<file path="src/rtl/axi_rd_responder.sv">
// ============================================================================
// Module      : axi_rd_responder
// Description : AXI-style read subordinate returning R beats out of order,
//               with an ID-derived latency and ID-derived data per request.
// Revision    : 1.0 - initial release
// ============================================================================
`default_nettype none

module axi_rd_responder #(
  parameter int unsigned DATA_WIDTH = 8,
  parameter int unsigned ID_WIDTH   = 4,
  parameter int unsigned DEPTH      = 4,
  parameter int unsigned MIN_LAT    = 1,
  parameter int unsigned DATA_SEED  = 32'hA0
) (
  input  logic                  clk,
  input  logic                  rst_n,
  input  logic [ID_WIDTH-1:0]   s_arid_i,
  input  logic                  s_arvalid_i,
  output logic                  s_arready_o,
  output logic [DATA_WIDTH-1:0] s_rdata_o,
  output logic [ID_WIDTH-1:0]   s_rid_o,
  output logic                  s_rvalid_o,
  input  logic                  s_rready_i
);

  localparam int unsigned IDX_W = (DEPTH > 1) ? $clog2(DEPTH) : 1;

  logic [DEPTH-1:0]      r_busy;
  logic [ID_WIDTH-1:0]   r_id  [DEPTH];
  logic [3:0]            r_cnt [DEPTH];
  logic                  r_rvalid;
  logic [ID_WIDTH-1:0]   r_rid;
  logic [DATA_WIDTH-1:0] r_rdata;

  logic                  w_free_any;
  logic                  w_id_hit;
  logic                  w_elig_any;
  logic [IDX_W-1:0]      w_free_idx;
  logic [IDX_W-1:0]      w_elig_idx;
  logic [2:0]            w_arid_inv;
  logic [3:0]            w_lat;
  logic                  w_accept;
  logic                  w_load;
  logic                  w_launch;
  logic [DATA_WIDTH-1:0] w_elig_data;

  // Descending scan so the lowest index wins both priority encoders.
  always_comb begin
    w_free_any = 1'b0;
    w_free_idx = '0;
    w_elig_any = 1'b0;
    w_elig_idx = '0;
    w_id_hit   = 1'b0;
    for (int i = int'(DEPTH) - 1; i >= 0; i--) begin
      if (!r_busy[i]) begin
        w_free_any = 1'b1;
        w_free_idx = IDX_W'(i);
      end
      if (r_busy[i] && (r_cnt[i] == 4'd0)) begin
        w_elig_any = 1'b1;
        w_elig_idx = IDX_W'(i);
      end
      if (r_busy[i] && (r_id[i] == s_arid_i)) begin
        w_id_hit = 1'b1;
      end
    end
  end

  assign w_arid_inv  = ~s_arid_i[2:0];
  assign w_lat       = 4'(MIN_LAT) + {1'b0, w_arid_inv};
  assign s_arready_o = rst_n & w_free_any & ~w_id_hit;
  assign w_accept    = s_arvalid_i & s_arready_o;
  assign w_load      = ~r_rvalid | s_rready_i;
  assign w_launch    = w_load & w_elig_any;
  assign w_elig_data = DATA_WIDTH'(DATA_SEED + 32'(r_id[w_elig_idx]));

  always_ff @(posedge clk or negedge rst_n) begin
    if (!rst_n) begin
      r_busy   <= '0;
      r_rvalid <= 1'b0;
      r_rid    <= '0;
      r_rdata  <= '0;
      for (int i = 0; i < int'(DEPTH); i++) begin
        r_id[i]  <= '0;
        r_cnt[i] <= 4'd0;
      end
    end else begin
      for (int i = 0; i < int'(DEPTH); i++) begin
        if (r_busy[i] && (r_cnt[i] != 4'd0)) begin
          r_cnt[i] <= r_cnt[i] - 4'd1;
        end
      end
      if (w_launch) begin
        r_busy[w_elig_idx] <= 1'b0;
      end
      // The allocated slot is idle beforehand, so it never collides with the launch slot.
      if (w_accept) begin
        r_busy[w_free_idx] <= 1'b1;
        r_id[w_free_idx]   <= s_arid_i;
        r_cnt[w_free_idx]  <= w_lat;
      end
      if (w_load) begin
        r_rvalid <= w_elig_any;
        if (w_elig_any) begin
          r_rid   <= r_id[w_elig_idx];
          r_rdata <= w_elig_data;
        end
      end
    end
  end

  assign s_rvalid_o = r_rvalid;
  assign s_rid_o    = r_rid;
  assign s_rdata_o  = r_rdata;

endmodule

`default_nettype wire

</file>
<file path="config.mk">
export PLATFORM = ihp-sg13g2
export DESIGN_NAME = axi_rd_responder
export DESIGN_NICKNAME = d
export VERILOG_FILES = /design/src/rtl/axi_rd_responder.sv
export SDC_FILE = /design/constraint.sdc
export NUM_CORES = 1
export LEC_CHECK = 0
export BUFFER_PORTS_ARGS = -buffer_cell sg13g2_buf_2
export CORE_MARGIN = 17
export CORE_UTILIZATION = 50
export CTS_CLUSTER_SIZE = 5
export DETAILED_ROUTE_END_ITERATION = 10
export HOLD_SLACK_MARGIN = 0.06
export PLACE_DENSITY_LB_ADDON = 0.05
export SETUP_SLACK_MARGIN = 0.2
export SLEW_MARGIN = 20
export SYNTH_ARGS = -nofsm -noshare
export SYNTH_HDL_FRONTEND = slang
export SYNTH_SLANG_ARGS = --single-unit
</file>
<file path="constraint.sdc">
create_clock -name clk -period 2.6 [get_ports clk]
set_input_delay 0.52 -clock clk [delete_from_list [all_inputs] [get_ports clk]]
set_output_delay 0.52 -clock clk [all_outputs]
set_load 0.03 [all_outputs]
</file>
### Word level (Yosys, flattened, before mapping)

Cells that the tools add are included.

* register bits: 49
* output and inout port bits: 14
* input port bits: 8
* logic and storage cells: 104

* bitwise operators: 13
* equality and inequality tests: 4
* reduce and logical (&&, ||, !) cells: 24
* magnitude comparators: 7
* mux-type cells: 38
* $add $sub $neg: 6

Operator list (number)
* 2-to-1 mux 4 bit: 9
* bitwise mux 16 bit: 2
* equality test 4 bit: 4
* zero test 4 bit: 4
* 2-to-1 mux 16 bit: 1
* 2-to-1 mux 2 bit: 8
* nonzero test 4 bit: 4
* subtractor 4 x 1 -> 4 bit (second input constant): 4
* logical AND 1 bit: 15
* 2-to-1 mux 1 bit: 14
* adder 8 x 4 -> 8 bit (first input constant): 1
* binary-select mux 4 bit (select 2 bit): 1
* demux 4 bit (select 2 bit): 1
* >= comparator 3 bit (second input constant): 2
* less-than comparator 2 x 3 -> 1 bit (second input constant): 2
* NOT 2 -> 3 bit: 2
* adder 1 x 3 -> 4 bit (first input constant): 1
* AND 1 bit: 4
* AND 4 bit: 1
* demux 1 bit (select 2 bit): 2
* >= comparator 2 x 1 -> 1 bit (second input constant): 2
* NOT 4 bit: 1
* bitwise OR 4 bit: 1
* less-than comparator 3 x 1 -> 1 bit (second input constant): 1
* 4 further kinds: 5

### Depth between registers and ports, before layout

Gate-level depths: netlist (run 1).

* depth in word-level cells: 15
* mapped depth: 9
* gate-level depth less buffers: 6

### Worst setup path after synthesis (run 1)

Ideal clock, no wire load.

* kind: in2out
* start point: input port s_arid_i[1]
* end point: output port s_arready_o
* stages: 5
* path slack: 0.977 ns
* data arrival time: 1.103 ns
* buffers on the path: 1
* required time: 2.080 ns
* cell sequence: buf_8 > xor2_1 > nor3_1 > a22oi_1 > and4_1

* word-level cells in the longest chain between the ends: 8
* elaborated cells on any way between the ends: 14
* classes of those cells: 4 x eq/ne; 4 x mux; 2 x bitwise; 4 x reduce/logical

Ends and longest elaborated chain
* from (decl): line 18 `input logic [ID_WIDTH-1:0] s_arid_i,`
* equality test 4 bit: line 64 `if (r_busy[i] && (r_id[i] == s_arid_i)) begin`
* logical AND 1 bit: line 64
* 2-to-1 mux 1 bit (3 in a row): line 64
* 2-to-1 mux 1 bit *: line 64
* NOT 1 bit *: line 72 `assign s_arready_o = rst_n & w_free_any & ~w_id_hit;`
* AND 1 bit *: line 72
* to (decl): line 20 `output logic s_arready_o,`

Every way passes the cells marked *; elsewhere a longest branch is shown, timed or not.

### Worst setup path in the final report (run 1)

Same ends and word-level chain as after synthesis.

==> results of run 1 <==
[routing by layer]
metal / up-vias / part of all wire, % / track usage [%]
Metal5: - / 0 / 0
Metal4: 0 / 0.84 / 0
Metal3: 16 / 46 / 10.8
Metal2: 819 / 53 / 16.8
Metal1: 958 / - / -
[worst paths after layout]
path	startpoint	endpoint	slack, ns
hold / removal	s_rdata_o[5]	s_rdata_o[5]	0.30
min in group asynchronous	rst_n	r_id[6]	0.50
setup reg to reg	r_busy[2]	r_id[12]	1.07
max in group asynchronous	rst_n	r_id[13]	1.30
hold reg to reg	s_rdata_o[5]	s_rdata_o[5]	0.30
setup / recovery	s_arid_i[1]	s_arready_o	0.63
[power by group]
group          internal [mW]  switching (mW)
logic                  0.406           0.450
registers               1.24           0.154
clock network          0.134           0.151
total                   1.78           0.755
[worst register-to-register path, stage by stage, from the launching register on]
cell	delay [ns]
dfrbpq_1	0.22
inv_1	0.14
nor2_1	0.07
a22oi_1	0.15
nand4_1	0.14
buf_1	0.16
nand2b_1	0.34
mux2_1	0.21
[final cells by class]
type                            count  area (um^2)  area share [%]
Clock buffer                        9          131            2.81
Clock inverter                      6         32.7           0.702
Inverter                           10         54.4            1.17
Multi-Input combinational cell    185         2080            44.7
Sequential cell                    42         2060            44.2
Tie cell                            2         14.5           0.312
Timing Repair Buffer               34          281            6.05
[synthesized netlist by cell type (all sizes together)]
cell type / count / area, um^2
nand2: 23 / 171
buf: 17 / 205
and4: 3 / 43.5
o21ai: 12 / 109
or3: 1 / 12.7
inv: 10 / 54.4
and2: 3 / 27.2
and3: 2 / 25.4
nor2: 14 / 102
or2: 4 / 36.3
nand3: 11 / 99.8
a21o: 3 / 38.1
or4: 3 / 43.5
nand4: 2 / 21.8
nor3: 14 / 127
a21oi: 6 / 54.4
a22oi: 8 / 86.8
dfrbpq: 42 / 2060
xor2: 11 / 160
xnor2: 6 / 87.1
nor2b: 13 / 118
mux2: 33 / 599
nor4: 1 / 10.9
nand2b: 12 / 109
tielo: 1 / 7.26
[cells by family after synthesis]
kind of cell              after synthesis
DFF                                    42
xor gates and xnor gates               17
buffers and inverters                  27
AOI/OAI and AO/OA                      29
and+or+nand+nor                       106
other                                   1
muxes                                  33
[registers in the layout, indices dropped and copies added (netlist names)]
signal / cells
r_cnt: 16
r_id: 16
r_busy: 4
s_rid_o: 3
s_rdata_o: 2
s_rvalid_o: 1
[per-stage QoR]
stage	hold slack (ns)	worst slack (ns)	std cells	area (um^2)
after floorplan	0.286	0.977	256	4410
after global placement	0.283	0.554	273	4490
after detailed placement	0.287	0.561	273	4490
after CTS	0.299	0.643	288	4650
after global routing	0.307	0.559	288	4650
final	0.296	0.631	288	4650
==> run summary, run 1 <==
Metal2 wire length -> 3.94 mm
hold-critical path depth -> 1
Iteration-0 DRC Markers -> 100
required time worst endpoint -> 2.08 ns
Reg2Reg Depth -> 7
Via density -> 6.23
Ys Warns -> 1
largest family of logic cells by synthesized area -> simple AND/OR/NAND/NOR gates
max_cap viols -> 0
cts repair resizes -> 0
Via Count -> 1793
complex-gate fraction of the synthesized area -> 6.54%
CP Capture Type -> output pin
cell with the largest stage delay on the worst path -> nand4_1
Syn Area/Cell -> 17.3 um^2
fill count -> 474
crit path DAT -> 1.45 ns
clk sinks -> 42
largest net degree at the start of global routing -> 9
leakage power -> 258 nW
gr ovfl total -> 0
Syn-to-layout area delta -> 5.60%
net count reported at finish -> 292
status -> completed
Metal3 WL post-DR -> 3.45 mm
fraction of layout cells with a size suffix above 1 -> 10.1%
diodes inserted -> 0
Antenna Violating Nets Remaining -> 0
GR Util All Layers -> 6.74%
Simple-Gate Fraction of Synth Area -> 21.5%
residual DRC count -> 0
pwr dens -> 545 nW/um^2
Core Util, Final -> 55.1%
WS Path Type -> in2out
measured slew at the worst slew-check pin -> 0.349 ns
crit share post-route -> 75.7%
crit-path max FO -> 7
CP most frequent cell -> buf_2
mapped cell area -> 4410 um^2
CTS max path bufs -> 2
Yosys cell types -> 29
die area -> 16300 um^2
Post-Syn Instances -> 255
Die X -> 128 um
Period minus WS final -> 1.97 ns
XOR/XNOR Fraction of Synth Area -> 5.60%
port buffer count -> 19
clk root buf -> buf_4
fin. max-slew vios -> 0
First-pass DRT Iterations -> 4
Worst path top cell family by delay -> buffers and inverters
tap cells -> 0
IO Pins -> 22
std cell rows -> 24
skew final -> 0.00702 ns
first-pass GRT wire length -> 11.9 mm
crit start category -> input port
Crit path buffers/inverters -> 3
core area -> 8450 um^2
leading cell type in the layout, fill and taps excluded -> dfrbpq_1
H-tree levels -> 3
Die Ht -> 128 um
Synth Register Bits -> 42
fraction of synthesized area in multiplexers -> 13.6%
WL/cell -> 25.9 um
RSZ-0062 raised after global routing -> no
vias in the first global route -> 1937
most frequent cells in the layout -> dfrbpq_1, mux2_1, nand2_1
setup bufs post-CTS -> 0
max-fanout violation count -> 0
Clock Latency Late Sink -> 0.23 ns
total CTS buffers -> 9
Post-DP HPWL -> 5.66 mm
GP Congestion -> 0.456
crit-path max cell delay -> 0.20 ns
CP cell instances -> buf_2, buf_1, xnor2_1, nand4_1, a21o_1, and4_1, buf_2
Hold Violations, Final -> 0
HP Class -> reg2reg
Max VDD drop -> 3650 uV
Starting Density -> 52.1%
Final Setup Violations -> 0
Post-CTS Hold Fix Bufs -> 0
drt total wl -> 7.46 mm
FMAX -> 508 MHz
Overall Power -> 2.54 mW
WP depth -> 7
CTS tree -> built
routed wl Metal4 -> 63 um
initial antenna violation count -> 0
Worst-path clk slew -> 0.04 ns
setup_tns -> 0 ns
Seq/Total Area, Yosys -> 46.7%
headroom to the max-slew limit -> 86.1%
Power figures use the tool's default switching activity.
==> run 2, diff against run 1 <==
ABC_AREA = 1   (was unset)
clock period = 1.7 ns   (was 2.6 ns; I/O delays follow)
==> run 2 against run 1 <==
- flip-flop and latch count stayed put
- count of clock-buffer cells in the layout stayed put
- die area is 0.58% lower
- first-iteration DRC count is 35% lower
- critical path type unchanged
- highest routed layer unchanged
==> run summary, run 2 <==
port buffer count -> 19 (unchanged)
leakage power -> 253 nW (-2.2%)
Iteration-0 DRC Markers -> 65 (-35%)
core area -> 8450 um^2 (unchanged)
CTS max path bufs -> 2 (unchanged)
Clock Power Share -> 11.3% (about the same)
Worst-path clk slew -> 0.05 ns (about the same)
Antenna Violating Nets Remaining -> 0 (unchanged)
diodes inserted -> 0 (unchanged)
P_sw -> 1.22 mW (+62%)
RSZ-0062 raised after global routing -> no
placed cells -> 334 (+22%)
Final Setup Violations -> 0 (unchanged)
Metal2 wire length -> 3.99 mm (+1.1%)
crit path DAT -> 1.07 ns (-0.38 ns)
total CTS buffers -> 9 (unchanged)
max-fanout violation count -> 0 (unchanged)
First-pass DRT Iterations -> 4 (unchanged)
tap cells -> 0 (unchanged)
drt total wl -> 7.59 mm (+1.8%)
WL/cell -> 21.8 um (-16%)
Post-DP HPWL -> 6.01 mm (+6.2%)
cell with the largest stage delay on the worst path -> buf_2
leading cell types by count after synthesis -> nand2_1, dfrbpq_1, o21ai_1
initial antenna violation count -> 0 (unchanged)
fill count -> 507 (+7.0%)
Starting Density -> 51.7% (-0.41 points)
mapped cell area -> 4370 um^2 (-0.78%)
Comb pwr share -> 34.1% (+0.4 points)
WS Path Type -> in2out
crit-path max cell delay -> 0.14 ns (-0.06 ns)
Clock Latency Late Sink -> 0.23 ns (about the same)
CP Capture Type -> output pin
leading cell type in the layout, fill and taps excluded -> nand2_1
status -> completed
pwr dens -> 832 nW/um^2 (+52%)
Worst path top cell family by delay -> simple AND/OR/NAND/NOR gates
Max VDD drop -> 4110 uV (+13%)
max_cap viols -> 0 (unchanged)
std cell rows -> 24 (unchanged)
Yosys cell types -> 27 (-6.9%)
switching share of power -> 31.5% (+1.8 points)
Die Ht -> 127 um (-0.29%)
die area -> 16300 um^2 (-0.58%)
clk root buf -> buf_4
Metal3 WL post-DR -> 3.52 mm (+1.9%)
Synth Register Bits -> 42 (unchanged)
Post-Layout Cell Count -> 349 (+21%)
post-synth top area share -> 47.1% (+0.37 points)
vias in the first global route -> 1999 (+3.2%)
Hold Violations, Final -> 0 (unchanged)
routed wl Metal4 -> 86 um (+37%)
Via Count -> 1975 (+10%)
HP Class -> reg2reg
residual DRC count -> 0 (unchanged)
headroom to the max-slew limit -> 89.7% (+3.7 points)
IO Pins -> 22 (unchanged)
top_reg_cell synth -> dfrbpq_1
measured slew at the worst slew-check pin -> 0.257 ns (-0.0916 ns)
Seq pwr share -> 54.6% (-0.4 points)
largest net degree at the start of global routing -> 9 (unchanged)
GP Congestion -> 0.494 (+8.4%)
most numerous cell in the Yosys netlist -> nand2_1
Post-Syn Instances -> 310 (+22%)
GR Util All Layers -> 6.70% (-0.036 points)
clk sinks -> 42 (unchanged)
CP cell instances -> buf_2, xnor2_1, nand2_1, nor2_1, nand2_1, nand3_1, nor2_1, buf_2
required time worst endpoint -> 1.36 ns (-0.72 ns)
Period minus WS final -> 1.41 ns
skew final -> 0.00363 ns (-0.00339 ns)
Area contributors post-synth -> dfrbpq_1, nand2_1, o21ai_1
most frequent cells in the layout -> nand2_1, inv_1, dfrbpq_1
Seq/Total Area, Yosys -> 47.1% (+0.37 points)
Via density -> 5.66 (-9.1%)
largest registers -> r_cnt (16), r_id (16), r_busy (4)
Synth area leader -> dfrbpq_1
Cell Int Power -> 2.65 mW (+49%)
setup_tns -> 0 ns (unchanged)
Ys Warns -> 1 (unchanged)
CTS tree -> built
Syn-to-layout area delta -> 6.52%
net count reported at finish -> 353 (+21%)
FMAX -> 711 MHz
Crit path buffers/inverters -> 2 (-1)
fin. max-slew vios -> 0 (unchanged)
Die X -> 127 um (-0.29%)
fraction of layout cells with a size suffix above 1 -> 12.3% (+2.3 points)
crit share post-route -> 82.8%
crit start category -> input port
setup bufs post-CTS -> 0 (unchanged)
H-tree levels -> 3 (unchanged)
crit-path max FO -> 8 (+1)
Syn Area/Cell -> 14.1 um^2 (-18%)
first-pass GRT wire length -> 12.0 mm (+0.30%)
gr ovfl total -> 0 (unchanged)
WHS -> 0.297 ns (+0.00136 ns)
[run 2: metrics by stage]
step	cell area (um^2)	util (%)	power, mW	worst slack (ns)
finish	4660	55.1	3.87	0.293
floorplan	4380	-	3.09	0.365
global placement	4470	52.9	3.41	0.0851
global route	4660	55.1	4.12	0.204
detailed placement	4470	52.9	3.42	0.0598
CTS	4630	54.8	3.86	0.229
[run 2: metal layers]
metal	global-route usage (%)	share of wire, %	vias to the layer above
Metal1	-	-	1093
Metal2	16.1	53	864
Metal3	11.2	46	18
Metal4	0	1.1	0
Metal5	0	0	-
[run 2: power by group through the flow]
stage,Clock [mW],Sequential [mW],Combinational (mW)
after global routing,0.486,2.16,1.48
after detailed placement,0,2.13,1.28
after CTS,0.449,2.11,1.30
after global placement,0,2.13,1.28
final,0.439,2.11,1.32
after floorplan,0,2.13,0.965
[run 2: worst register-to-register path: cells and delay by family, from the launching register on]
kind                   cells  stage delay, ns
and+or+nand+nor            6            0.61
AOI/OAI and AO/OA          1            0.09
DFF                        1            0.18
buffers and inverters      3            0.35
[run 2: worst paths after layout]
path / start / to / slack (ns) / depth (start not counted)
worst max register to register: r_busy[1] / r_cnt[2] / 0.34 / 10
worst max-delay path: s_arid_i[1] / s_arready_o / 0.29 / 8
worst min-delay path: r_id[5] / r_id[5] / 0.30 / 2
max in group asynchronous: rst_n / r_id[9] / 0.88 / 3
min in group asynchronous: rst_n / r_id[1] / 0.52 / 2
worst min register to register: r_id[5] / r_id[5] / 0.30 / 2
[run 2: layout make-up]
type                            count  area (um^2)  area share [%]
Clock inverter                      6         32.7           0.701
Multi-Input combinational cell    209         1850            39.7
Sequential cell                    42         2060            44.2
Clock buffer                        9          131            2.81
Inverter                           41          236            5.07
Tie cell                            2         14.5           0.312
Timing Repair Buffer               40          336            7.21
[run 2: repair_timing]
action	4_1_cts	5_1_grt
hold buffers	0	0
gates resized for setup	0	7
setup endpoints to repair	0	8
[run 2: kinds of logic after synthesis]
logic type / after synthesis / share of synthesized area (%)
compound gates: 62 / 13.2
flops: 42 / 47.1
other cells: 1 / 0.166
simple gates: 137 / 25.2
xor+xnor: 10 / 3.32
buf+inv: 58 / 11.0
